Note: the PDK is modified. The flow below ran on IHP SG13G2 with a modified .lib file, in which the cells' delays, pin capacitances and power were randomly rescaled. The results are therefore not those of the original IHP SG13G2. The other PDK files (.lef, .gds, wire RC) are unchanged.

[src/rtl/uart_pkg.sv]
// uart_pkg: shared types and constants for the UART receive and transmit paths.
//   uartState_e     - receiver FSM states
//   BAUD_RATE_DIV   - default clocks per bit (50 MHz / 9600 baud)
//   FRAME_DATA_BITS - data bits per frame, sent LSB first
//   LINE_IDLE       - idle / stop level of the serial line
//   START_LEVEL     - start bit level
package uart_pkg;

  typedef enum logic [2:0] {
    IDLE   = 3'd0,
    START  = 3'd1,
    DATA   = 3'd2,
    STOP   = 3'd3,
    PARITY = 3'd4,
    BREAK  = 3'd5
  } uartState_e;

  localparam int   BAUD_RATE_DIV   = 5208;
  localparam int   FRAME_DATA_BITS = 8;
  localparam logic LINE_IDLE       = 1'b1;
  localparam logic START_LEVEL     = 1'b0;

endpackage

[src/rtl/uart_rx_module_if.sv]
// uart_rx_module_if: received-byte handshake between the UART receiver and its consumer.
//   odata  - received byte, held stable while ovalid=1 and iready=0
//   ovalid - odata holds an unconsumed byte
//   iready - consumer takes odata on a rising edge where ovalid & iready
// master = receiver side, slave = consumer side.
interface uart_rx_module_if;
  logic [7:0] odata;
  logic       ovalid;
  logic       iready;

  modport master (output odata, output ovalid, input iready);
  modport slave  (input odata, input ovalid, output iready);
endinterface

[src/rtl/uart_rx_module_sync_2ff.sv]
// sync_2ff: two-flop synchronizer for an asynchronous single-bit input.
//   clk, reset - system clock, synchronous active-high reset
//   din        - asynchronous input
//   dout       - synchronized output, RESET_VAL while in reset
module sync_2ff #(
  parameter logic RESET_VAL = 1'b1
) (
  input  logic clk,
  input  logic reset,
  input  logic din,
  output logic dout
);

  logic meta;

  always_ff @(posedge clk) begin
    if (reset) begin
      meta <= RESET_VAL;
      dout <= RESET_VAL;
    end else begin
      meta <= din;
      dout <= meta;
    end
  end

endmodule

[src/rtl/uart_rx_module.sv]
// uart_rx_module: 8N1 UART receiver (optional even parity) with a one-entry output register.
//   clk, reset  - system clock, synchronous active-high reset
//   rx_in       - asynchronous serial line, idle high
//   rxBus       - master side of the odata/ovalid/iready handshake
//   busy        - FSM is in any state other than IDLE
//   frame_err   - one-cycle pulse when the stop bit samples 0
//   overrun     - one-cycle pulse when a completed byte is dropped because the register is full
//   parity_err  - one-cycle pulse on parity mismatch (constant 0 unless parity is built in)
//   dbgState    - current FSM state
// Build option: define UART_RX_PARITY_EN to add an even-parity bit between data and stop.
//
// Handshake: a byte is transferred on every rising edge where ovalid & iready are both 1;
// ovalid stays high and odata stays constant until that edge, and a new byte may be loaded
// on the same edge as the old one is taken.
module uart_rx_module
  import uart_pkg::*;
#(
  parameter int BAUD_DIV = BAUD_RATE_DIV,
  parameter int HALF_DIV = BAUD_DIV / 2
) (
  input  logic              clk,
  input  logic              reset,
  input  logic              rx_in,
  uart_rx_module_if.master  rxBus,
  output logic              busy,
  output logic              frame_err,
  output logic              overrun,
  output logic              parity_err,
  output uartState_e        dbgState
);

  localparam logic [13:0] BAUD_LAST = 14'(BAUD_DIV - 1);
  localparam logic [13:0] HALF_LAST = 14'(HALF_DIV - 1);
  localparam logic [3:0]  LAST_BIT  = 4'(FRAME_DATA_BITS - 1);

  uartState_e  state;
  logic        rx_s;
  logic        rx_prev;
  logic [13:0] divCount;
  logic [3:0]  bitCount;
  logic [7:0]  shift;
  logic [7:0]  odataQ;
  logic        ovalidQ;
  logic        halfDone;
  logic        baudDone;
  logic        parityGood;
  logic        canLoad;
  logic        stopGood;

  sync_2ff #(.RESET_VAL(LINE_IDLE)) rxSync (
    .clk  (clk),
    .reset(reset),
    .din  (rx_in),
    .dout (rx_s)
  );

  assign halfDone = (divCount == HALF_LAST);
  assign baudDone = (divCount == BAUD_LAST);
  // The register can take a new byte if empty or if its current byte leaves this edge.
  assign canLoad  = !ovalidQ || rxBus.iready;
  // Stop sample of a frame that is fit for delivery.
  assign stopGood = (state == STOP) && baudDone && (rx_s == LINE_IDLE) && parityGood;

`ifdef UART_RX_PARITY_EN
  logic parBit;
  logic parErrQ;
  assign parityGood = ((^shift) ^ parBit) == 1'b0;
  assign parity_err = parErrQ;
`else
  assign parityGood = 1'b1;
  assign parity_err = 1'b0;
`endif

  always_ff @(posedge clk) begin
    if (reset) begin
      state     <= IDLE;
      rx_prev   <= LINE_IDLE;
      divCount  <= '0;
      bitCount  <= '0;
      shift     <= '0;
      odataQ    <= '0;
      ovalidQ   <= 1'b0;
      frame_err <= 1'b0;
      overrun   <= 1'b0;
`ifdef UART_RX_PARITY_EN
      parBit    <= 1'b0;
      parErrQ   <= 1'b0;
`endif
    end else begin
      rx_prev   <= rx_s;
      frame_err <= 1'b0;
      overrun   <= 1'b0;
`ifdef UART_RX_PARITY_EN
      parErrQ   <= 1'b0;
`endif
      divCount  <= divCount + 14'd1;

      case (state)
        IDLE: begin
          divCount <= '0;
          if (rx_prev == LINE_IDLE && rx_s == START_LEVEL) state <= START;
        end
        START: begin
          if (halfDone) begin
            divCount <= '0;
            // A line that is high again at mid start bit was a glitch.
            state    <= (rx_s == START_LEVEL) ? DATA : IDLE;
          end
        end
        DATA: begin
          if (baudDone) begin
            divCount              <= '0;
            shift[bitCount[2:0]]  <= rx_s;
            if (bitCount == LAST_BIT) begin
              bitCount <= '0;
`ifdef UART_RX_PARITY_EN
              state    <= PARITY;
`else
              state    <= STOP;
`endif
            end else begin
              bitCount <= bitCount + 4'd1;
            end
          end
        end
`ifdef UART_RX_PARITY_EN
        PARITY: begin
          if (baudDone) begin
            divCount <= '0;
            parBit   <= rx_s;
            state    <= STOP;
          end
        end
`endif
        STOP: begin
          if (baudDone) begin
            divCount <= '0;
`ifdef UART_RX_PARITY_EN
            parErrQ  <= !parityGood;
`endif
            if (rx_s == LINE_IDLE) begin
              state <= IDLE;
              // Bad-parity bytes are discarded and never count as overrun.
              if (parityGood && !canLoad) overrun <= 1'b1;
            end else begin
              frame_err <= 1'b1;
              state     <= BREAK;
            end
          end
        end
        BREAK: begin
          // Hold here until the line is released so a stuck-low line cannot start a frame.
          divCount <= '0;
          if (rx_s == LINE_IDLE) state <= IDLE;
        end
        default: begin
          state    <= IDLE;
          divCount <= '0;
          bitCount <= '0;
        end
      endcase

      if (stopGood && canLoad) begin
        odataQ  <= shift;
        ovalidQ <= 1'b1;
      end else if (ovalidQ && rxBus.iready) begin
        ovalidQ <= 1'b0;
      end
    end
  end

  assign rxBus.odata  = odataQ;
  assign rxBus.ovalid = ovalidQ;
  assign busy         = (state != IDLE);
  assign dbgState     = state;

endmodule

[src/flat_wrapper.sv]
// flat-port wrapper written by rule: the top's interface ports become plain ports
module uart_rx_module_flat import uart_pkg::*;
#(
  parameter int BAUD_DIV = BAUD_RATE_DIV,
  parameter int HALF_DIV = BAUD_DIV / 2
)
  (clk, reset, rx_in, busy, frame_err, overrun, parity_err, dbgState, rxBus_odata, rxBus_ovalid, rxBus_iready);
  uart_rx_module_if rxBus_i ();
  input  logic clk;
  input  logic reset;
  input  logic rx_in;
  output logic busy;
  output logic frame_err;
  output logic overrun;
  output logic parity_err;
  output uartState_e dbgState;
  output wire logic [$bits(rxBus_i.odata)-1:0] rxBus_odata;
  output wire logic [$bits(rxBus_i.ovalid)-1:0] rxBus_ovalid;
  input wire logic [$bits(rxBus_i.iready)-1:0] rxBus_iready;
  assign rxBus_odata = rxBus_i.odata;
  assign rxBus_ovalid = rxBus_i.ovalid;
  assign rxBus_i.iready = rxBus_iready;
  uart_rx_module #(.BAUD_DIV(BAUD_DIV), .HALF_DIV(HALF_DIV)) u_core (.clk(clk), .reset(reset), .rx_in(rx_in), .rxBus(rxBus_i), .busy(busy), .frame_err(frame_err), .overrun(overrun), .parity_err(parity_err), .dbgState(dbgState));
endmodule
[config.mk]
export PLATFORM = ihp-sg13g2
export DESIGN_NAME = uart_rx_module_flat
export DESIGN_NICKNAME = d
export VERILOG_FILES = /design/src/rtl/uart_pkg.sv /design/src/rtl/uart_rx_module_if.sv /design/src/rtl/uart_rx_module_sync_2ff.sv /design/src/rtl/uart_rx_module.sv /design/src/flat_wrapper.sv
export SDC_FILE = /design/constraint.sdc
export NUM_CORES = 1
export LEC_CHECK = 0
export BUFFER_PORTS_ARGS = -buffer_cell sg13g2_buf_2
export CAP_MARGIN = 20
export CORE_AREA = 18 18 113 116
export DETAILED_ROUTE_END_ITERATION = 12
export DIE_AREA = 0 0 131 134
export LIB_FILES = /design/modified/sg13g2_stdcell_typ_1p20V_25C.lib
export PLACE_DENSITY_LB_ADDON = 0.15
export REMOVE_ABC_BUFFERS = 1
export SYNTH_ARGS = -nofsm -noshare
export SYNTH_HDL_FRONTEND = slang
export SYNTH_SLANG_ARGS = --single-unit
[constraint.sdc]
create_clock -name clk -period 2.22 [get_ports clk]
set_clock_uncertainty 0.15 [all_clocks]
set_input_delay 0.444 -clock clk [delete_from_list [all_inputs] [get_ports clk]]
set_output_delay 0.444 -clock clk [all_outputs]
set_load 0.05 [all_outputs]
[ihp-sg13g2_excerpts/config.mk]
# Some lines of ihp-sg13g2/config.mk
# The design's config.mk overrides what is set with ?=.
export DONT_USE_CELLS += \
sg13g2_lgcp_1 \
sg13g2_sighold \
sg13g2_slgcp_1 \
sg13g2_dfrbp_2
export CORE_MARGIN ?= 17.5
export PLACE_DENSITY ?= 0.65
export MIN_ROUTING_LAYER    ?= Metal2
export MAX_ROUTING_LAYER    ?= Metal5
[ihp-sg13g2_excerpts/tech.lef]
# Some lines of ihp-sg13g2/lef/sg13g2_tech.lef
LAYER Metal2
  TYPE ROUTING ;
  DIRECTION VERTICAL ;
  PITCH 0.48 ;
  WIDTH 0.20 ;
END Metal2
LAYER Metal3
  TYPE ROUTING ;
  DIRECTION HORIZONTAL ;
  PITCH 0.42 ;
  WIDTH 0.20 ;
END Metal3
LAYER Metal4
  TYPE ROUTING ;
  DIRECTION VERTICAL ;
  PITCH 0.48 ;
  WIDTH 0.20 ;
END Metal4
LAYER Metal5
  TYPE ROUTING ;
  DIRECTION HORIZONTAL ;
  PITCH 0.42 ;
  WIDTH 0.20 ;
END Metal5
# Some lines of ihp-sg13g2/lef/sg13g2_stdcell.lef
SITE CoreSite
  CLASS CORE ;
  SIZE 0.48 BY 3.78 ;
END CoreSite
[ihp-sg13g2_excerpts/setRC.tcl]
# Some lines of ihp-sg13g2/setRC.tcl
# Resistance in kohm and capacitance in pF, per um of wire. Final timing uses extracted values instead.
set_layer_rc -layer Metal2 -resistance 2.53519E-03 -capacitance 1.69121E-04
set_layer_rc -layer Metal3 -resistance 1.54329E-03 -capacitance 1.82832E-04
set_layer_rc -layer Metal4 -resistance 6.31424E-04 -capacitance 1.66454E-04
set_layer_rc -layer Metal5 -resistance 6.84051E-04 -capacitance 8.57431E-05
set_wire_rc -signal -resistance 2.07259E-03 -capacitance 1.73072E-04
set_wire_rc -clock -resistance 2.48603E-03 -capacitance 1.44812E-04
[ihp-sg13g2_excerpts/modified/cells.lib]
/* Modified .lib (not the original IHP SG13G2 values) */
/* An excerpt, not the whole library; the values are the modified ones that the flow read. Cells:
   for some kinds of gate, the type with the most instances after synthesis (run 1). It also covers
   part of the worst setup path after layout (run 1). Delay tables are given for some arcs of that
   path, cut to the rows and columns near its slews and loads. The other tables are samples, cut to
   their first index points. Other cells, attributes and tables are omitted. */
/* /design/modified/sg13g2_stdcell_typ_1p20V_25C.lib (modified) */
library (sg13g2_stdcell_typ_1p20V_25C) {
  delay_model : table_lookup;
  capacitive_load_unit (1,pf);
  leakage_power_unit : "1pW";
  time_unit : "1ns";
  voltage_unit : "1V";
  input_threshold_pct_fall : 50;
  input_threshold_pct_rise : 50;
  nom_voltage : 1.2;
  output_threshold_pct_fall : 50;
  output_threshold_pct_rise : 50;
  slew_lower_threshold_pct_fall : 20;
  slew_lower_threshold_pct_rise : 20;
  slew_upper_threshold_pct_fall : 80;
  slew_upper_threshold_pct_rise : 80;
  power_lut_template (POWER_7x7ds1) {
    variable_1 : input_transition_time;
    variable_2 : total_output_net_capacitance;
  }
  lu_table_template (TIMING_DELAY_7x7ds1) {
    variable_1 : input_net_transition;
    variable_2 : total_output_net_capacitance;
  }
  power_lut_template (passive_POWER_7x1ds1) {
    variable_1 : input_transition_time;
  }
  cell (sg13g2_a21oi_1) {
    area : 9.072;
    cell_leakage_power : 178.584;
    pin (Y) {
      direction : "output";
      function : "!((A1*A2)+B1)";
      timing () {
        related_pin : "A1";
        timing_sense : negative_unate;
        timing_type : combinational;
        cell_rise (TIMING_DELAY_7x7ds1) {
          index_1 ("0.0186, 0.0966, 0.174");
          index_2 ("0.001, 0.0234, 0.039");
          values ( \
            "0.0548849, 0.209083, 0.314421", \
            "0.0849979, 0.24706, 0.352894", \
            "0.101482, 0.278989, 0.38617" \
          );
        }
      }
    }
    pin (A1) {
      direction : "input";
      capacitance : 0.00256183;
    }
    pin (A2) {
      direction : "input";
      capacitance : 0.00259207;
    }
    pin (B1) {
      direction : "input";
      capacitance : 0.00244655;
    }
  }
  cell (sg13g2_and4_1) {
    area : 14.5152;
    cell_leakage_power : 337.238;
    pin (X) {
      direction : "output";
      function : "(A*B*C*D)";
      timing () {
        related_pin : "A";
        timing_sense : positive_unate;
        timing_type : combinational;
        cell_rise (TIMING_DELAY_7x7ds1) {
          index_1 ("0.0186, 0.0966");
          index_2 ("0.001, 0.0234");
          values ( \
            "0.111507, 0.192717", \
            "0.140983, 0.222865" \
          );
        }
      }
    }
    pin (A) {
      direction : "input";
      capacitance : 0.00232237;
    }
    pin (B) {
      direction : "input";
      capacitance : 0.00244587;
    }
    pin (C) {
      direction : "input";
      capacitance : 0.00244137;
    }
    pin (D) {
      direction : "input";
      capacitance : 0.00244917;
    }
  }
  cell (sg13g2_buf_1) {
    area : 7.2576;
    cell_leakage_power : 135.69;
    pin (X) {
      direction : "output";
      function : "A";
    }
    pin (A) {
      direction : "input";
      capacitance : 0.00228602;
    }
  }
  cell (sg13g2_buf_2) {
    area : 9.072;
    pin (X) {
      direction : "output";
      function : "A";
      timing () {
        related_pin : "A";
        timing_sense : positive_unate;
        timing_type : combinational;
        cell_fall (TIMING_DELAY_7x7ds1) {
          index_1 ("0.0186, 0.0966");
          index_2 ("0.0468, 0.078");
          values ( \
            "0.220622, 0.283871", \
            "0.288268, 0.35167" \
          );
        }
      }
    }
    pin (A) {
      direction : "input";
      capacitance : 0.00264545;
    }
  }
  cell (sg13g2_dfrbpq_1) {
    area : 48.9888;
    cell_leakage_power : 592.199;
    pin (Q) {
      direction : "output";
      function : "IQ";
      timing () {
        related_pin : "CLK";
        timing_sense : non_unate;
        timing_type : rising_edge;
        cell_fall (TIMING_DELAY_7x7ds1) {
          index_1 ("0.0186, 0.0966");
          index_2 ("0.001, 0.0234, 0.039");
          values ( \
            "0.148114, 0.200753, 0.233982", \
            "0.184218, 0.236979, 0.270339" \
          );
        }
      }
    }
    pin (CLK) {
      direction : "input";
      capacitance : 0.00224344;
      internal_power () {
        rise_power (passive_POWER_7x1ds1) {
          index_1 ("0.0186, 0.0966, 0.174");
          values ( \
            "0.00629668, 0.00607648, 0.00609153" \
          );
        }
      }
    }
    pin (D) {
      direction : "input";
      capacitance : 0.00114989;
    }
    pin (RESET_B) {
      direction : "input";
      capacitance : 0.00412019;
    }
    ff (IQ,IQN) {
      clear : "RESET_B'";
      clocked_on : "CLK";
      next_state : "D";
    }
  }
  cell (sg13g2_inv_1) {
    area : 5.4432;
    cell_leakage_power : 120.336;
    pin (Y) {
      direction : "output";
      function : "!(A)";
      timing () {
        related_pin : "A";
        timing_sense : negative_unate;
        timing_type : combinational;
        cell_rise (TIMING_DELAY_7x7ds1) {
          index_1 ("0.0186, 0.0966");
          index_2 ("0.001, 0.0234, 0.039");
          values ( \
            "0.0363995, 0.150268, 0.226802", \
            "0.0705051, 0.225461, 0.305045" \
          );
        }
      }
    }
    pin (A) {
      direction : "input";
      capacitance : 0.00229396;
    }
  }
  cell (sg13g2_mux2_1) {
    area : 18.144;
    cell_leakage_power : 376.899;
    pin (X) {
      direction : "output";
      function : "(!S*A0)+(S*A1)";
      timing () {
        related_pin : "A0";
        timing_sense : positive_unate;
        timing_type : combinational;
        cell_rise (TIMING_DELAY_7x7ds1) {
          index_1 ("0.0186, 0.0966, 0.174");
          index_2 ("0.001, 0.0234, 0.039");
          values ( \
            "0.0878716, 0.166418, 0.21579", \
            "0.127371, 0.206288, 0.255768", \
            "0.154251, 0.234161, 0.283799" \
          );
        }
      }
    }
    pin (A0) {
      direction : "input";
      capacitance : 0.00275274;
    }
    pin (A1) {
      direction : "input";
      capacitance : 0.00285576;
    }
    pin (S) {
      direction : "input";
      capacitance : 0.00499981;
    }
  }
  cell (sg13g2_nand2_1) {
    area : 7.2576;
    cell_leakage_power : 84.4954;
    pin (Y) {
      direction : "output";
      function : "!(A*B)";
      timing () {
        related_pin : "B";
        timing_sense : negative_unate;
        timing_type : combinational;
        cell_fall (TIMING_DELAY_7x7ds1) {
          index_1 ("0.0966, 0.174, 0.3294");
          index_2 ("0.001, 0.0234");
          values ( \
            "0.0722302, 0.199723", \
            "0.0895052, 0.237594", \
            "0.111723, 0.299579" \
          );
        }
      }
      internal_power () {
        related_pin : "B";
        rise_power (POWER_7x7ds1) {
          index_1 ("0.0186, 0.0966, 0.174");
          index_2 ("0.001, 0.0234");
          values ( \
            "0.00180306, 0.00193944", \
            "0.00166205, 0.00181361", \
            "0.00176959, 0.00175661" \
          );
        }
      }
    }
    pin (A) {
      direction : "input";
      capacitance : 0.00268391;
    }
    pin (B) {
      direction : "input";
      capacitance : 0.00276965;
    }
  }
  cell (sg13g2_nor2_1) {
    area : 7.2576;
    cell_leakage_power : 128.531;
    pin (Y) {
      direction : "output";
      function : "!(A+B)";
      timing () {
        related_pin : "A";
        timing_sense : negative_unate;
        timing_type : combinational;
        cell_rise (TIMING_DELAY_7x7ds1) {
          index_1 ("0.0186, 0.0966, 0.174");
          index_2 ("0.001, 0.0234, 0.039, 0.0648");
          values ( \
            "0.0453037, 0.18675, 0.283712, 0.443749", \
            "0.0708594, 0.220363, 0.317651, 0.478336", \
            "0.0847454, 0.249692, 0.34822, 0.50901" \
          );
        }
      }
      internal_power () {
        related_pin : "B";
        rise_power (POWER_7x7ds1) {
          index_1 ("0.0186, 0.0966");
          index_2 ("0.001, 0.0234");
          values ( \
            "0.00203968, 0.00242118", \
            "0.00196351, 0.00218989" \
          );
        }
      }
    }
    pin (A) {
      direction : "input";
      capacitance : 0.00231092;
    }
    pin (B) {
      direction : "input";
      capacitance : 0.00221849;
    }
  }
  cell (sg13g2_o21ai_1) {
    area : 9.072;
    cell_leakage_power : 235.55;
    pin (Y) {
      direction : "output";
      function : "!((A1+A2)*B1)";
      timing () {
        related_pin : "A1";
        timing_sense : negative_unate;
        timing_type : combinational;
        cell_rise (TIMING_DELAY_7x7ds1) {
          index_1 ("0.0186, 0.0966");
          index_2 ("0.001, 0.0234");
          values ( \
            "0.106946, 0.357803", \
            "0.152557, 0.409651" \
          );
        }
      }
    }
    pin (A1) {
      direction : "input";
      capacitance : 0.00273096;
    }
    pin (A2) {
      direction : "input";
      capacitance : 0.00270589;
    }
    pin (B1) {
      direction : "input";
      capacitance : 0.0025998;
    }
  }
  cell (sg13g2_or2_1) {
    area : 9.072;
    cell_leakage_power : 227.492;
    pin (X) {
      direction : "output";
      function : "(A+B)";
      timing () {
        related_pin : "A";
        timing_sense : positive_unate;
        timing_type : combinational;
        cell_rise (TIMING_DELAY_7x7ds1) {
          index_1 ("0.0186, 0.0966");
          index_2 ("0.001, 0.0234");
          values ( \
            "0.082859, 0.179841", \
            "0.13749, 0.235241" \
          );
        }
      }
    }
    pin (A) {
      direction : "input";
      capacitance : 0.00165406;
    }
    pin (B) {
      direction : "input";
      capacitance : 0.00153907;
    }
  }
  cell (sg13g2_tiehi) {
    area : 7.2576;
    cell_leakage_power : 87.6798;
    pin (L_HI) {
      direction : "output";
      function : "1";
    }
  }
  cell (sg13g2_xor2_1) {
    area : 14.5152;
    cell_leakage_power : 389.964;
    pin (X) {
      direction : "output";
      function : "(A^B)";
      timing () {
        related_pin : "A";
        timing_sense : non_unate;
        timing_type : combinational;
        cell_rise (TIMING_DELAY_7x7ds1) {
          index_1 ("0.0186, 0.0966, 0.174");
          index_2 ("0.001, 0.0234, 0.039");
          values ( \
            "0.09866, 0.320321, 0.472135", \
            "0.146731, 0.375929, 0.528237", \
            "0.176148, 0.422738, 0.576322" \
          );
        }
      }
    }
    pin (A) {
      direction : "input";
      capacitance : 0.00448131;
    }
    pin (B) {
      direction : "input";
      capacitance : 0.00400578;
    }
  }
}
(results with the modified .lib)
==> Word-level counts from Yosys, hierarchy flattened <==
Cells that the tools add are included.
{ "word_totals": {"register_bits": 43, "elab_cells": 72} }
{ "classes": {"addsub": 2, "n_lt_le_gt_ge": 2, "n_eq_ne": 13, "mux": 22, "n_bitwise": 4, "reduce_logical": 18} }
{ "op_table": {"columns": ["cell", "n"], "rows": [
  ["14-bit 2-to-1 mux", 2],
  ["14-bit one-hot mux with 2 select lines", 1],
  ["3-bit 2-to-1 mux", 7],
  ["3-bit one-hot mux with 5 select lines", 1],
  ["14-bit by 1-bit adder with 14-bit output, second input constant", 1],
  ["14-bit by 12-bit equality test with 1-bit output, second input constant", 1],
  ["14-bit by 13-bit equality test with 1-bit output, second input constant", 1],
  ["2-bit by 1-bit != test with 1-bit output, second input constant", 5],
  ["8-bit bitwise mux", 1],
  ["4-bit 2-to-1 mux", 2],
  ["4-bit one-hot mux with 2 select lines", 1],
  ["4-bit OR reduction", 2],
  ["3-bit by 2-bit equality test with 1-bit output, second input constant", 2],
  ["1-bit logical AND", 6],
  ["6-bit AND reduction", 1],
  ["1-bit 2-to-1 mux", 5],
  ["4-bit by 1-bit adder with 4-bit output, second input constant", 1],
  ["4-bit by 3-bit equality test with 1-bit output, second input constant", 1],
  ["3-bit by 4-bit less-than comparator with 1-bit output, second input constant", 1],
  ["1-bit inverter", 4],
  ["2-bit AND reduction", 2],
  ["1-bit demux with 3-bit select", 1],
  ["3-bit by 1-bit equality test with 1-bit output, second input constant", 1],
  ["3-bit equality test, second input constant", 1],
  ["other kinds (10)", 10]
]} }

==> Logic depth before layout (Yosys ltp) <==
Gate-level depths: netlist (run 1).
{ "logic_depth": {"word_depth": 5, "depth_mapped": 7} }

==> By module <==
Synthesis (run 1) repeated with hierarchy kept, for this count alone.
{ "unflattened": {"cells_unflattened": 233, "hier_area_um2": 4075.1} }
{ "by_module_without_submodules": {"columns": ["module", "instances", "cells_per_inst", "area_per_inst_um2"], "rows": [
  ["uart_rx_module", 1, 228, 3951.7],
  ["sync_2ff", 1, 5, 123.4]
]} }

==> Least setup slack after synthesis (run 1) <==
OpenSTA, ideal clock, no wires.
{ "synth_path": {"path_kind": "register to register", "from": "register u_core.divCount[8]", "to": "register u_core.shift[3]", "arrival_ns": 1.479, "required_time_ns": 1.950, "slack_ns": 0.471, "path_stages_with_launch": 8, "n_path_buf": 2, "period_less_slack_ns": 1.749, "cell_sequence": "dfrbpq_1 > or3_1 > buf_4 > or4_1 > buf_4 > nor4_2 > mux2_1 > nor2b_2"} }
{ "synth_between": {"elab_chain_cells": 2} }
{ "synth_rtl": {"columns": ["item", "line_no", "source"], "rows": [
  ["start: declaration", "uart_rx_module.sv:39", "logic [13:0] divCount;"],
  ["start signal: assignment", "uart_rx_module.sv:96", "divCount <= divCount + 14'd1;"],
  ["14-bit by 13-bit equality test with 1-bit output", "uart_rx_module.sv:58", "assign baudDone = (divCount == BAUD_LAST);"],
  ["2-bit AND reduction (no line)", null, null],
  ["end signal: indexed assignment", "uart_rx_module.sv:113", "shift[bitCount[2:0]] <= rx_s;"],
  ["end: declaration", "uart_rx_module.sv:41", "logic [7:0] shift;"]
]} }
No other way between the ends.
A chain may end at the register's enable or synchronous reset.

==> Worst setup path in the final report (run 1) <==
{ "layout_path": {"from": "register u_core.state[0] (netlist: u_core.dbgState[0])", "to": "output busy"} }
{ "layout_between": {"elab_chain_cells": 1} }
{ "layout_rtl": {"columns": ["item", "line_no", "source"], "rows": [
  ["start: declaration", "uart_rx_module.sv:36", "uartState_e state;"],
  ["start signal: assignment", "uart_rx_module.sv:107", "state <= (rx_s == START_LEVEL) ? DATA : IDLE;"],
  ["3-bit nonzero test", "uart_rx_module.sv:174", "assign busy = (state != IDLE);"],
  ["end: declaration", "flat_wrapper.sv:12", "output logic busy;"]
]} }
No other way between the ends.

==> The excerpt's cells in the synthesized netlist (run 1) <==
{ "synth_cell_usage": {"columns": ["cell", "n", "area_um2"], "rows": [
  ["dfrbpq_1", 43, 2106.5],
  ["nand2_1", 29, 210.5],
  ["nor2_1", 27, 196.0],
  ["a21oi_1", 17, 154.2],
  ["inv_1", 10, 54.4],
  ["mux2_1", 7, 127.0],
  ["xor2_1", 7, 101.6],
  ["buf_1", 5, 36.3],
  ["or2_1", 4, 36.3],
  ["o21ai_1", 3, 27.2],
  ["and4_1", 1, 14.5],
  ["tiehi", 1, 7.3],
  ["other types (21)", 78, 863.6],
  ["total", 232, 3935.4]
]} }

==> Slew, load and delay along the final worst setup path (run 1) <==
With extracted wires. A load is pins plus wire; the timer also models wire resistance, so a delay can differ from the table's value at that load.
{ "layout_launch": {"path_kind": "register to output", "launch_clk_at_ns": 0.4551} }
{ "layout_arcs": {"columns": ["cell", "arc", "edge_in_out", "wire_delay_in_ns", "input_transition_ns", "load_pF", "arc_delay_ns", "out_arrival_ns"], "rows": [
  ["dfrbpq_1", "CLK to Q", "rise to fall", 0.0000, 0.0793, 0.0262, 0.2347, 0.6898],
  ["nor2_1", "A to Y", "fall to rise", 0.0002, 0.0825, 0.0251, 0.2247, 0.9147],
  ["nand2_1", "B to Y", "rise to fall", 0.0002, 0.2364, 0.0030, 0.1134, 1.0283],
  ["buf_2", "A to X", "fall to fall", 0.0000, 0.0687, 0.0520, 0.2742, 1.3024]
]} }
{ "layout_capture": {"arrival_ns": 1.3030, "required_time_ns": 1.6260, "slack_ns": 0.3230} }

(results with the modified .lib)
==> impl_summary.md, run 1 <==
Logic synthesis
The synthesized area per cell is 17.0 um^2. By area, the combinational part of the netlist is dominated by simple AND/OR/NAND/NOR gates. The mux contribution to synthesized area is 0.0323. Of the total synthesized cell area, the portion taken by XOR and XNOR cells is 0.0479. The post-synthesis cell area is 3940 um^2. The instance count of the mapped netlist is 232.

Synthesis instantiated 33 different standard cells from the library. Synthesis inferred 43 register bits. After synthesis, the cell types taking the most area are dfrbpq_1, nand2_1, nor2_1, a21oi_1, mux2_1. The share of the Yosys chip area taken by registers is 0.535. The number of warnings reported in the yosys synthesis log is 1.

Of the total synthesized cell area, the portion taken by AND, OR, NAND and NOR gates is 0.279. The fraction of the mapped netlist area in compound gates is 0.0655. For this run, the leading register cell type out of synthesis is dfrbpq_1. The cell with the most instances after synthesis is dfrbpq_1. The cell taking the most area after synthesis is dfrbpq_1. The share of synthesized area in the top cell type comes to 0.535. By count the netlist is led by dfrbpq_1, nand2_1, nor2_1, a21oi_1, nand4_1.

Run
The number of max-capacitance violations reported is 0.

CTS
The H-tree was split into 3 levels. The number of clock buffers added by TritonCTS is 9. The clock network latency to the later pin of the worst-skew pair is 460 ps. Clock-pin slew was measured on the worst setup and hold paths at 80 ps. Clock tree synthesis selected as its root buffer the cell buf_4. The quantity of gates resized following cts is 0.

The CTS sink count is 43. The number of setup buffers added after CTS is 0. The cts-stage hold buffer count is 0. The clock passes through at most 2 buffers. The TritonCTS clock tree is built.

Pwr
The share of total power dissipated in sequential elements is 0.573. Of the total power, the clock network draws 0.283. The switching share of power is 0.268. Total power for the finished layout comes to 1.07 mW. The leakage power is 421 nW. The combinational share of power is 0.144.

Dividing total power by cell area gives a power density of approximately 240 nW/um^2. Across the VDD grid, the largest voltage drop is 0.00165 V. Cell internal power was estimated by the tool at 782 uW. The net load switching power is roughly 290 uW.

Route
The count of antenna-violating nets left after detailed routing is 0. The remaining routing DRC violations is 0. The amount of wire on Metal3 after detailed routing is 2.58 mm. The routed wire length per instance is 20.4 um. The first detailed-routing pass ran for 4 iterations. Using the TritonRoute via totals, the vias-per-cell ratio works out to around 5.4. The overall routed net length is 6.29 mm. Summed over all nets, wire length on Metal4 after detailed routing comes to 123 um. For this block, the initial DRC count from the detailed router was 90.

The detailed router put a total of 3.58 mm of wire on Metal2. The uppermost signal routing layer after detailed routing is Metal4. The via count is 1,666.

Critical path
The category of the critical setup timing path is reg -> out. The highest-delay cell along the critical path is buf_2. The highest cell delay on the worst timing path is 270 ps. At the worst endpoint, the required time is between 1500 and 2000 ps. The maximum fanout count along the critical path is 7. The worst register-to-register path begins at u_core.divCount[0]. The number of cells traversed by the worst register-to-register path is 5.

The terminus of the critical flop-to-flop path is u_core.shift[5]. The kind of capture point of the worst setup path is an output pin. The kind of launch point of the worst setup path is a flop. Walking the worst path, the cells encountered are nor2_1, nand2_1, buf_2.

The minimum setup slack among reg-to-reg paths is around 350 ps. STA puts the critical path data arrival time at 1300 ps.

Final layout
The share of post-route cells with drive strength above 1 is 0.101. Once layout is complete, the utilization of the core stands at 0.509. Once layout is done, the placed cells without fillers occupy 4550 um^2. The area growth from synthesis to layout is 15.5%. The number of antenna diodes in the final layout is 0. The final net count is 309. The fill cell total of the finished layout is 533.

Floorplanning
The design received a total of 0 well taps at floorplan. For this configuration, the core starts out at a cell density of 0.440. The number of ports placed on the die boundary is 20. The number of core rows is 25. The total area inside the core boundary comes to around 8900 um^2.

The die height is 134 um. The die covers about 18,000 um^2. From left edge to right edge, the die measures 131 um.

Min path
The capture endpoint of the worst hold path is u_core.rxSync.meta. The worst hold path belongs to the class in -> reg. The startpoint identified for the worst hold timing path is rx_in.

The depth of the worst hold-timing path is 2.

STA
The total count of max-transition violations in the final report is 0. The number of max-fanout violations in the final report is 0. At the pin with the least slew margin, the transition time is 531 ps. The total setup violations reported at the end of the flow is 0. Adding up every negative setup slack in the final design gives 0 ps. Hold is met by 67.8 ps.

The maximum operating frequency is 527 MHz. The final critical delay including setup and external delays is 1900 ps. The final critical-path share of the clock period is 0.855. The number of hold violations in the final report came to 0. Setup repair after global routing left no endpoint under its margin.

Headroom to the max-slew limit came out at 0.788.

Global route
The number of antenna violations at the first check in global routing is 0. The total grt overflow is 0. The largest net degree at the start of global routing is 9.

The number of global-route vias before repair is 1,646. The global-route wire length before repair is 9.91 mm. For this run, the total global-route usage over all layers was measured as 0.0515.

Placed design
Summing all placed instances gives a cell area of 4390 um^2. Port buffering added 18 buffers. The final weighted congestion in routability-driven placement is 0.456. Once detailed placement completed, the half-perimeter wirelength came to 4.89 mm.

Outcome
The run finished with clean final reports.
## layout by cell type (no fill, tap or decap), drive strengths merged
cell / Yosys / final
and3: 1 / 1
nor2b: 9 / 9
nor3: 10 / 10
and2: 1 / 1
a22oi: 1 / 1
a21o: 4 / 4
xor2: 7 / 7
tiehi: 1 / 43
a221oi: 1 / 1
a21oi: 17 / 17
or3: 1 / 1
and4: 1 / 1
buf: 8 / 37
xnor2: 6 / 6
nor4: 8 / 8
tielo: 1 / 1
nand4: 11 / 11
nand3b: 1 / 1
mux2: 7 / 7
nand2b: 7 / 7
or2: 4 / 4
nand3: 9 / 9
inv: 10 / 15
nor2: 28 / 28
nand2: 29 / 29
or4: 3 / 3
o21ai: 3 / 3
dfrbpq: 43 / 43
## per-stage QoR
step,instances,worst slack [ps]
after floorplan,266,637
after detailed placement,294,315
after CTS,308,285
after global placement,294,376
after global routing,308,181
final,308,323
## layer usage
metal,vias up,GRT usage
Metal1,933,-
Metal2,712,0.143
Metal3,21,0.0733
Metal4,0,0
Metal5,-,0
## power by group through the flow
stage                     registers (mW)  logic (mW)  clock network [mW]
final                              0.612       0.154               0.302
after global placement             0.626       0.155                   0
after CTS                          0.612       0.155               0.316
after global routing               0.612       0.174               0.342
after floorplan                    0.642      0.0868                   0
after detailed placement           0.626       0.154                   0
## critical path: cells and delay by family (launching register included)
| kind | cells | cell delay [ps] |
|---|---|---|
| AND/OR/NAND/NOR | 2 | 330 |
| buffers and inverters | 1 | 270 |
| flip-flops | 1 | 230 |
## worst max path at each step
stage | depth (start not counted) | slack [ps] | to | from
2_1_floorplan | 5 | 640 | u_core.shift[3] | u_core.divCount[5]
3_3_place_gp | 5 | 380 | u_core.shift[5] | u_core.divCount[0]
3_5_place_dp | 5 | 310 | u_core.shift[5] | u_core.divCount[4]
5_1_grt | 5 | 180 | u_core.shift[5] | u_core.divCount[4]
6_report | 3 | 320 | busy | u_core.dbgState[0]
4_1_cts | 5 | 280 | u_core.shift[5] | u_core.divCount[0]
## registers in the layout, summed over array words and instances (netlist names)
signal / cells
u_core.divCount: 14
u_core.rxBus.odata: 8
u_core.shift: 8
u_core.bitCount: 4
u_core.dbgState: 3
u_core.frame_err: 1
u_core.overrun: 1
u_core.rxBus.ovalid: 1
u_core.rxSync.dout: 1
u_core.rxSync.meta: 1
u_core.rx_prev: 1
## cell families (layout without fill, tap and decap cells)
logic type                count (synthesis)  after routing
DFF                                      43             43
muxes                                     7              7
xor gates and xnor gates                 13             13
and+or+nand+nor                         123            123
other                                     2             44
AOI/OAI and AO/OA                        26             26
buffers and inverters                    18             52
## area by class of cell
cell class	count	area, um^2	share of cell area
tie	44	319	0.0702
multi-input combinational	169	1670	0.368
clock inverter	5	27.2	0.00599
timing repair buffer	28	238	0.0523
clock buffer	9	131	0.0287
inverter	10	54.4	0.0120
sequential	43	2110	0.463
(Power assumes the default switching activity.)
==> inputs of run 2 (changes only) <==
--- a/config.mk
+++ b/config.mk
@@ -7,12 +7,13 @@
 export LEC_CHECK = 0
 export BUFFER_PORTS_ARGS = -buffer_cell sg13g2_buf_2
 export CAP_MARGIN = 20
-export CORE_AREA = 18 18 113 116
+export CORE_AREA = 18 18 126 129
 export DETAILED_ROUTE_END_ITERATION = 12
-export DIE_AREA = 0 0 131 134
+export DIE_AREA = 0 0 144 147
 export LIB_FILES = /design/modified/sg13g2_stdcell_typ_1p20V_25C.lib
 export PLACE_DENSITY_LB_ADDON = 0.15
 export REMOVE_ABC_BUFFERS = 1
+export SLEW_MARGIN = 40
 export SYNTH_ARGS = -nofsm -noshare
 export SYNTH_HDL_FRONTEND = slang
 export SYNTH_SLANG_ARGS = --single-unit
==> constraint.sdc (replaced) <==
create_clock -name clk -period 2.22 [get_ports clk]
set_clock_uncertainty 0.15 [all_clocks]
set_input_delay 0.333 -clock clk [delete_from_list [all_inputs] [get_ports clk]]
set_output_delay 0.333 -clock clk [all_outputs]
set_load 0.05 [all_outputs]
(results with the modified .lib)
==> run 2 against run 1 <==
Against the previous run:
- setup slack improved by 40 ps
- count of clock-buffer cells in the layout did not move
- register-to-register slack barely moved
- via count rose by 0.84%
- cell count did not move
- combinational power rose by 3%
- non-clock buffer count did not move
- largest power group unchanged
==> impl_summary.md, run 2 (same netlist as run 1, synthesis figures left out) <==
Floorplanning
20 I/O pins were placed. In this run the horizontal extent of the chip is 144 um. The initialized floorplan defines 29 standard-cell rows.

The placeable core area is 11,800 um^2. The die is 147 um tall. The total die area is 21,200 um^2. The total number of tap cells is 0. The initial core utilization is 0.334.

Final layout
The fill cell total of the finished layout is 795. The top register by number of flip-flops is u_core.divCount. The flip-flop count of the largest register after layout is 14. The area used by sequential logic in the layout is 2110 um^2. The multi-input logic area is 1670 um^2. The area growth from synthesis to layout is 16.0%. The share of post-route cells with drive strength above 1 is 0.101. The count of placed standard cells in the final layout, fillers left out is 308. The repair_antennas step left the layout with diodes totalling 0.

After the last flow step, the layout net total stands at ~310. The top cell types in the final layout, fill and taps aside, are dfrbpq_1, tiehi, nand2_1.

STA
The total setup violations reported at the end of the flow is 0. The total count of max-transition violations in the final report is 0. Subtracting the final worst setup slack from the clock period gives 1860 ps. Dividing the final minimum period by the clock period gives 0.837. Setup repair after global routing left no endpoint under its margin. The remaining max-slew budget at the tightest pin is 0.781. The number of hold violations in the final report is 0. For this run, the top clock speed supported by timing is about 540 MHz. The final setup TNS is 0 ps. The number of max-fanout violations in the final report is 0. The tightest hold margin is 152 ps. For the pin with the worst max-slew slack, the measured transition is between 500 and 600 ps.

Route
The count of antenna-violating nets left after detailed routing is 0. In the routed layout, each cell is associated on average with a via count of 5.45. The overall routed net length is 6.54 mm.

The routed layout has 1,680 vias. The routed wire length per instance is between 20 and 25 um. After the first detailed-routing iteration, the DRC count stood at 142. Before antenna repair, the detailed router went through 4 iterations. In the routed design, unresolved DRC markers number 0.

Global route
The global-route wire length before repair is 10.8 mm. The number of global-route vias before repair is 1,737. The largest net degree at the start of global routing is 9. The total grt overflow is 0. The number of antenna violations at the first check in global routing is 0. Across every metal layer, demand over resource in global routing totals 0.0458.

CTS
The master cell of the clock root buffer is buf_4. CTS built an H-tree with a depth of 3. The cts-stage hold buffer count is 2. After clock tree synthesis, the clock-pin slew on the worst setup and hold paths is 80 ps. The TritonCTS clock tree is built.

In this run the post-CTS setup repair buffer count came out at 0. The number of buffers added by the clock tree synthesis step is 9. The clock network latency to the later pin of the worst-skew pair is 450 ps.

The clock passes through at most 2 buffers. The CTS sink count is 43. Once the clock tree was built, the resizer swapped 0 gates to a different size.

Placed design
The placed cell count is just under 300. The post-detailed-placement half-perimeter wirelength is ~5.1 mm. The final weighted congestion in routability-driven placement is 0.448.

The count of buffers inserted at the top-level ports is 18.

Critical path
The category of the critical setup timing path is reg -> reg. The worst setup path is launched from a flop. The maximum fanout count along the critical path is 6. The data arrival time of the critical path is approximately 2000 ps.

The worst setup path is captured at a flop. The required arrival time at the worst endpoint is 2410 ps.

Pwr
Summed over all cells, the static leakage comes to between 600 and 700 nW. IR analysis of the VDD net gives a maximum drop of 0.00184 V. The power density relative to cell area is roughly 230 nW/um^2.

The total design power is 1.07 mW.

Min path
The path class of the lowest-slack min-delay path is in -> reg.

Run
The number of max-capacitance violations reported is 0.

Outcome
The run finished with clean final reports.
-- run 2: critical path: stages, from the launching register on --
cell	delay (ps)
dfrbpq_1	250
nand4_1	240
nor4_1	530
nand4_1	270
mux2_1	200
nor2b_1	90
-- run 2: area by class of cell --
cell class | count | area share
multi-input cells | 169 | 0.366
clock inverters | 5 | 0.00596
tie cells | 44 | 0.0700
inverters | 10 | 0.0119
flip-flops and latches | 43 | 0.461
repair buffers | 28 | 0.0560
clock buffers | 9 | 0.0286
-- run 2: routing by layer --
layer,GRT usage,routed length [um],up-vias
Metal1,-,-,940
Metal2,0.125,3650,730
Metal3,0.0666,2840,10
Metal4,0,56,0
Metal5,0,0,-
-- run 2: through the flow --
stage | utilization | instance area, um^2 | setup slack (ps)
floorplan | - | 4150 | 637
global placement | 0.371 | 4370 | 351
detailed placement | 0.371 | 4370 | 343
CTS | 0.387 | 4570 | 319
global route | 0.387 | 4570 | 114
finish | 0.387 | 4570 | 363
-- run 2: path summary, 6_finish.rpt --
check                           cells after the start                     to             startpoint  slack [ps]
worst min register to register                      2  u_core.rxBus.odata[0]  u_core.rxBus.odata[0]         160
worst max-delay path                                5        u_core.shift[5]     u_core.divCount[0]         360
worst min-delay path                                3       u_core.frame_err                  reset         150
worst max register to register                      5        u_core.shift[5]     u_core.divCount[0]         360
-- run 2: power breakdown --
group | switching [mW] | internal [mW]
clock network | 0.160 | 0.138
registers | 0.0141 | 0.599
logic | 0.113 | 0.0462
total | 0.287 | 0.783
==> inputs of run 3 (changes only) <==
==> constraint.sdc (replaced) <==
create_clock -name clk -period 1.7 [get_ports clk]
set_clock_uncertainty 0.15 [all_clocks]
set_input_delay 0.255 -clock clk [delete_from_list [all_inputs] [get_ports clk]]
set_output_delay 0.255 -clock clk [all_outputs]
set_load 0.05 [all_outputs]
(results with the modified .lib)
==> run 3 against run 2 <==
Against the previous run:
- the run now ends with setup timing unresolved
- setup slack got worse by 380 ps
- fmax grew 8.0%
- worst hold slack worse by 85 ps
- flip-flop and latch count is the same
- non-clock buffer count grew 24
- clock power grew 30%
- utilization up 3.0 points
- total power is 35% higher
- first-iteration DRC count decreased by 35%
- count of clock-buffer cells in the layout is the same
- global-route usage increased by 0.23 points
- sequential share of layout area fell by 3.2 points
- largest power group unchanged
- highest routed layer unchanged
==> impl_summary.md, run 3 (same netlist as run 1, synthesis figures left out) <==
Final layout
After the last flow step, the layout net total stands at 333. The count of placed standard cells in the final layout, fillers left out is 332. The area growth from synthesis to layout is 24.9%.

The diode insertion count for antenna repair is 0. The flip-flop count of the largest register after layout is 14. The top register by number of flip-flops is u_core.divCount.

Leaving out fill and tap cells, the most frequent cells in the layout are tiehi, dfrbpq_1, nand2_1, nor2_1, buf_1. The leading cell type in the layout, fill and taps excluded is tiehi. The share of post-route cells with drive strength above 1 is 0.166.

Critical path
The data arrival time of the critical path is 1910 ps. The kind of capture point of the worst setup path is a flop. Counting buffers and inverters, the worst setup path is 5 cells deep.

The highest cell delay on the worst timing path is 470 ps. Traced cell by cell, the critical path runs through or3_1, or4_1, nor4_2, mux2_1, nor2b_2. The minimum setup slack among reg-to-reg paths is -20 ps. On the critical path the largest part of the delay comes from simple AND/OR/NAND/NOR gates. Counting cells, the worst reg-to-reg path comes to 5. The kind of launch point of the worst setup path is a flop. The highest-delay cell along the critical path is or4_1.

The maximum fanout count along the critical path is 6. The category of the critical setup timing path is reg -> reg. Together, buffers and inverters on the worst path number 0. The terminus of the critical flop-to-flop path is u_core.shift[3]. The startpoint identified for the worst register-to-register timing path is u_core.divCount[13].

For the worst setup path, the data required time is 1890 ps.

Min path
The worst hold path begins at reset. The path class of the lowest-slack min-delay path is in -> reg. The capture endpoint of the worst hold path is u_core.frame_err. The depth of the worst hold-timing path is 3.

CTS
The number of buffers added by the clock tree synthesis step is 9. The TritonCTS clock tree is built. The H-tree was split into 3 levels. Clock-pin slew was measured on the worst setup and hold paths at about 90 ps. The clock network latency to the later pin of the worst-skew pair is ~460 ps. The clock drives 43 sinks. In this run the clock root is driven by a buf_4. The number of buffers on the longest clock path is 2.

Route
In this run the remaining antenna-violating nets after routing total 0. Before antenna repair, the detailed router went through 4 iterations. The overall routed net length is between 6 and 7 mm. The number of DRC markers in iteration 0 is 93. The detailed-route vias per instance is 5.23.

The via count is about 1,700. For this run, design rule violations remaining after detail routing come to 0. After detailed routing, the average wire length per cell comes to roughly 21 um.

Global route
The number of global-route vias before repair came to 1,856. Entering global routing, the biggest net connects 9 pins. The total grt overflow is 0.

The first global-routing pass estimated 11.3 mm of wire. In the global route stage, overall resource usage came out at 0.0481. The number of antenna violations at the first check in global routing came to 0.

STA
Setup violations remaining at the end of the flow were counted as 4. The number of max-fanout violations in the final report is 0. The total count of max-transition violations in the final report is 0. In the post-route analysis, the smallest setup slack over all paths is -19.7 ps. The final critical-path share of the clock period is 1.01. The final critical delay including setup and external delays is 1720 ps. The remaining max-slew budget at the tightest pin is 0.814.

Static timing analysis puts the maximum clock frequency at 581 MHz. Setup repair after global routing could not meet its margin everywhere. The number of hold violations in the final report is 0.

The measured slew at the worst slew-check pin is 465 ps. In the final timing run, aggregate negative setup slack is -35.3 ps.

Floorplanning
The horizontal die dimension is roughly 140 um. The die height is 147 um. The floorplan has 29 rows. The total area inside the core boundary comes to 11,800 um^2. Pin placement for this block handled 20 I/O pins. The initial core utilization is 0.334. The total die area is ~21,000 um^2. For this floorplan the total number of well-tap instances is 0.

Pwr
The leakage power is 658 nW. The total design power is 1.45 mW. Across the VDD grid, the largest voltage drop is approximately 0.0024 V.

The power density relative to cell area is between 200 and 300 nW/um^2.

Placed design
The number of placed instances, taps included, is 312. Once detailed placement completed, the half-perimeter wirelength came to 5.48 mm. Buffers placed on the I/O ports in this run total 18.

Routability-driven placement finished with a final weighted congestion of 0.448.

Outcome
The final reports fail on setup timing. The run finished, with violations left.

Run
The number of max-capacitance violations reported is 0.
run 3: changes by cell type in the layout (fill, tap and decap cells not counted), sizes merged:
cell / previous run / this run
buf: 35 / 59
run 3: cell type report:
cell class              count  area [um^2]
fillers                   756         6870
flip-flops and latches     43         2110
multi-input cells         169         1740
repair buffers             52          532
tie cells                  44          319
clock buffers               9          131
inverters                  10         56.2
clock inverters             5         27.2
run 3: worst max-delay path by stage:
stage | from | end | slack [ps]
after detailed placement | u_core.divCount[13] | u_core.shift[3] | -3
final | u_core.divCount[13] | u_core.shift[3] | -20
after floorplan | u_core.divCount[5] | u_core.shift[3] | 120
after global routing | u_core.divCount[1] | u_core.rxBus.odata[6] | -120
after CTS | u_core.divCount[5] | u_core.shift[6] | -30
after global placement | u_core.divCount[3] | u_core.shift[1] | 30
run 3: metrics by stage:
| step | util | hold slack, ps | worst slack [ps] | instance area (um^2) |
|---|---|---|---|---|
| detailed placement | 0.387 | 137 | -2.63 | 4560 |
| global route | 0.417 | 50.0 | -124 | 4920 |
| floorplan | - | 119 | 117 | 4150 |
| finish | 0.417 | 67.6 | -19.7 | 4920 |
| global placement | 0.386 | 135 | 28.3 | 4550 |
| CTS | 0.404 | 45.2 | -28.9 | 4760 |
run 3: what timing repair did:
action | CTS | global route
hold buffers | 2 | 0
endpoints found under the hold margin | 3 | 0
pin swaps | 2 | 14
setup endpoints to repair | 2 | 35
setup buffers | 0 | 4
gates resized for setup | 3 | 22
gates cloned | 0 | 0
run 3: per-layer routing:
| layer | vias up | GRT usage | routed length, um |
|---|---|---|---|
| Metal1 | 983 | - | - |
| Metal4 | 0 | 0 | 65 |
| Metal5 | - | 0 | 0 |
| Metal2 | 742 | 0.126 | 4070 |
| Metal3 | 10 | 0.0734 | 2840 |
run 3: report_power, final:
part / total, mW / internal, mW / switching, mW
logic: 0.258 / 0.0994 / 0.159
registers: 0.803 / 0.783 / 0.0198
clock network: 0.388 / 0.181 / 0.206
run 3: worst reg2reg max path, stage delays in order (launching register included):
cell,delay (ps)
dfrbpq_1,190
or3_1,300
or4_1,470
nor4_2,180
mux2_1,230
nor2b_2,90
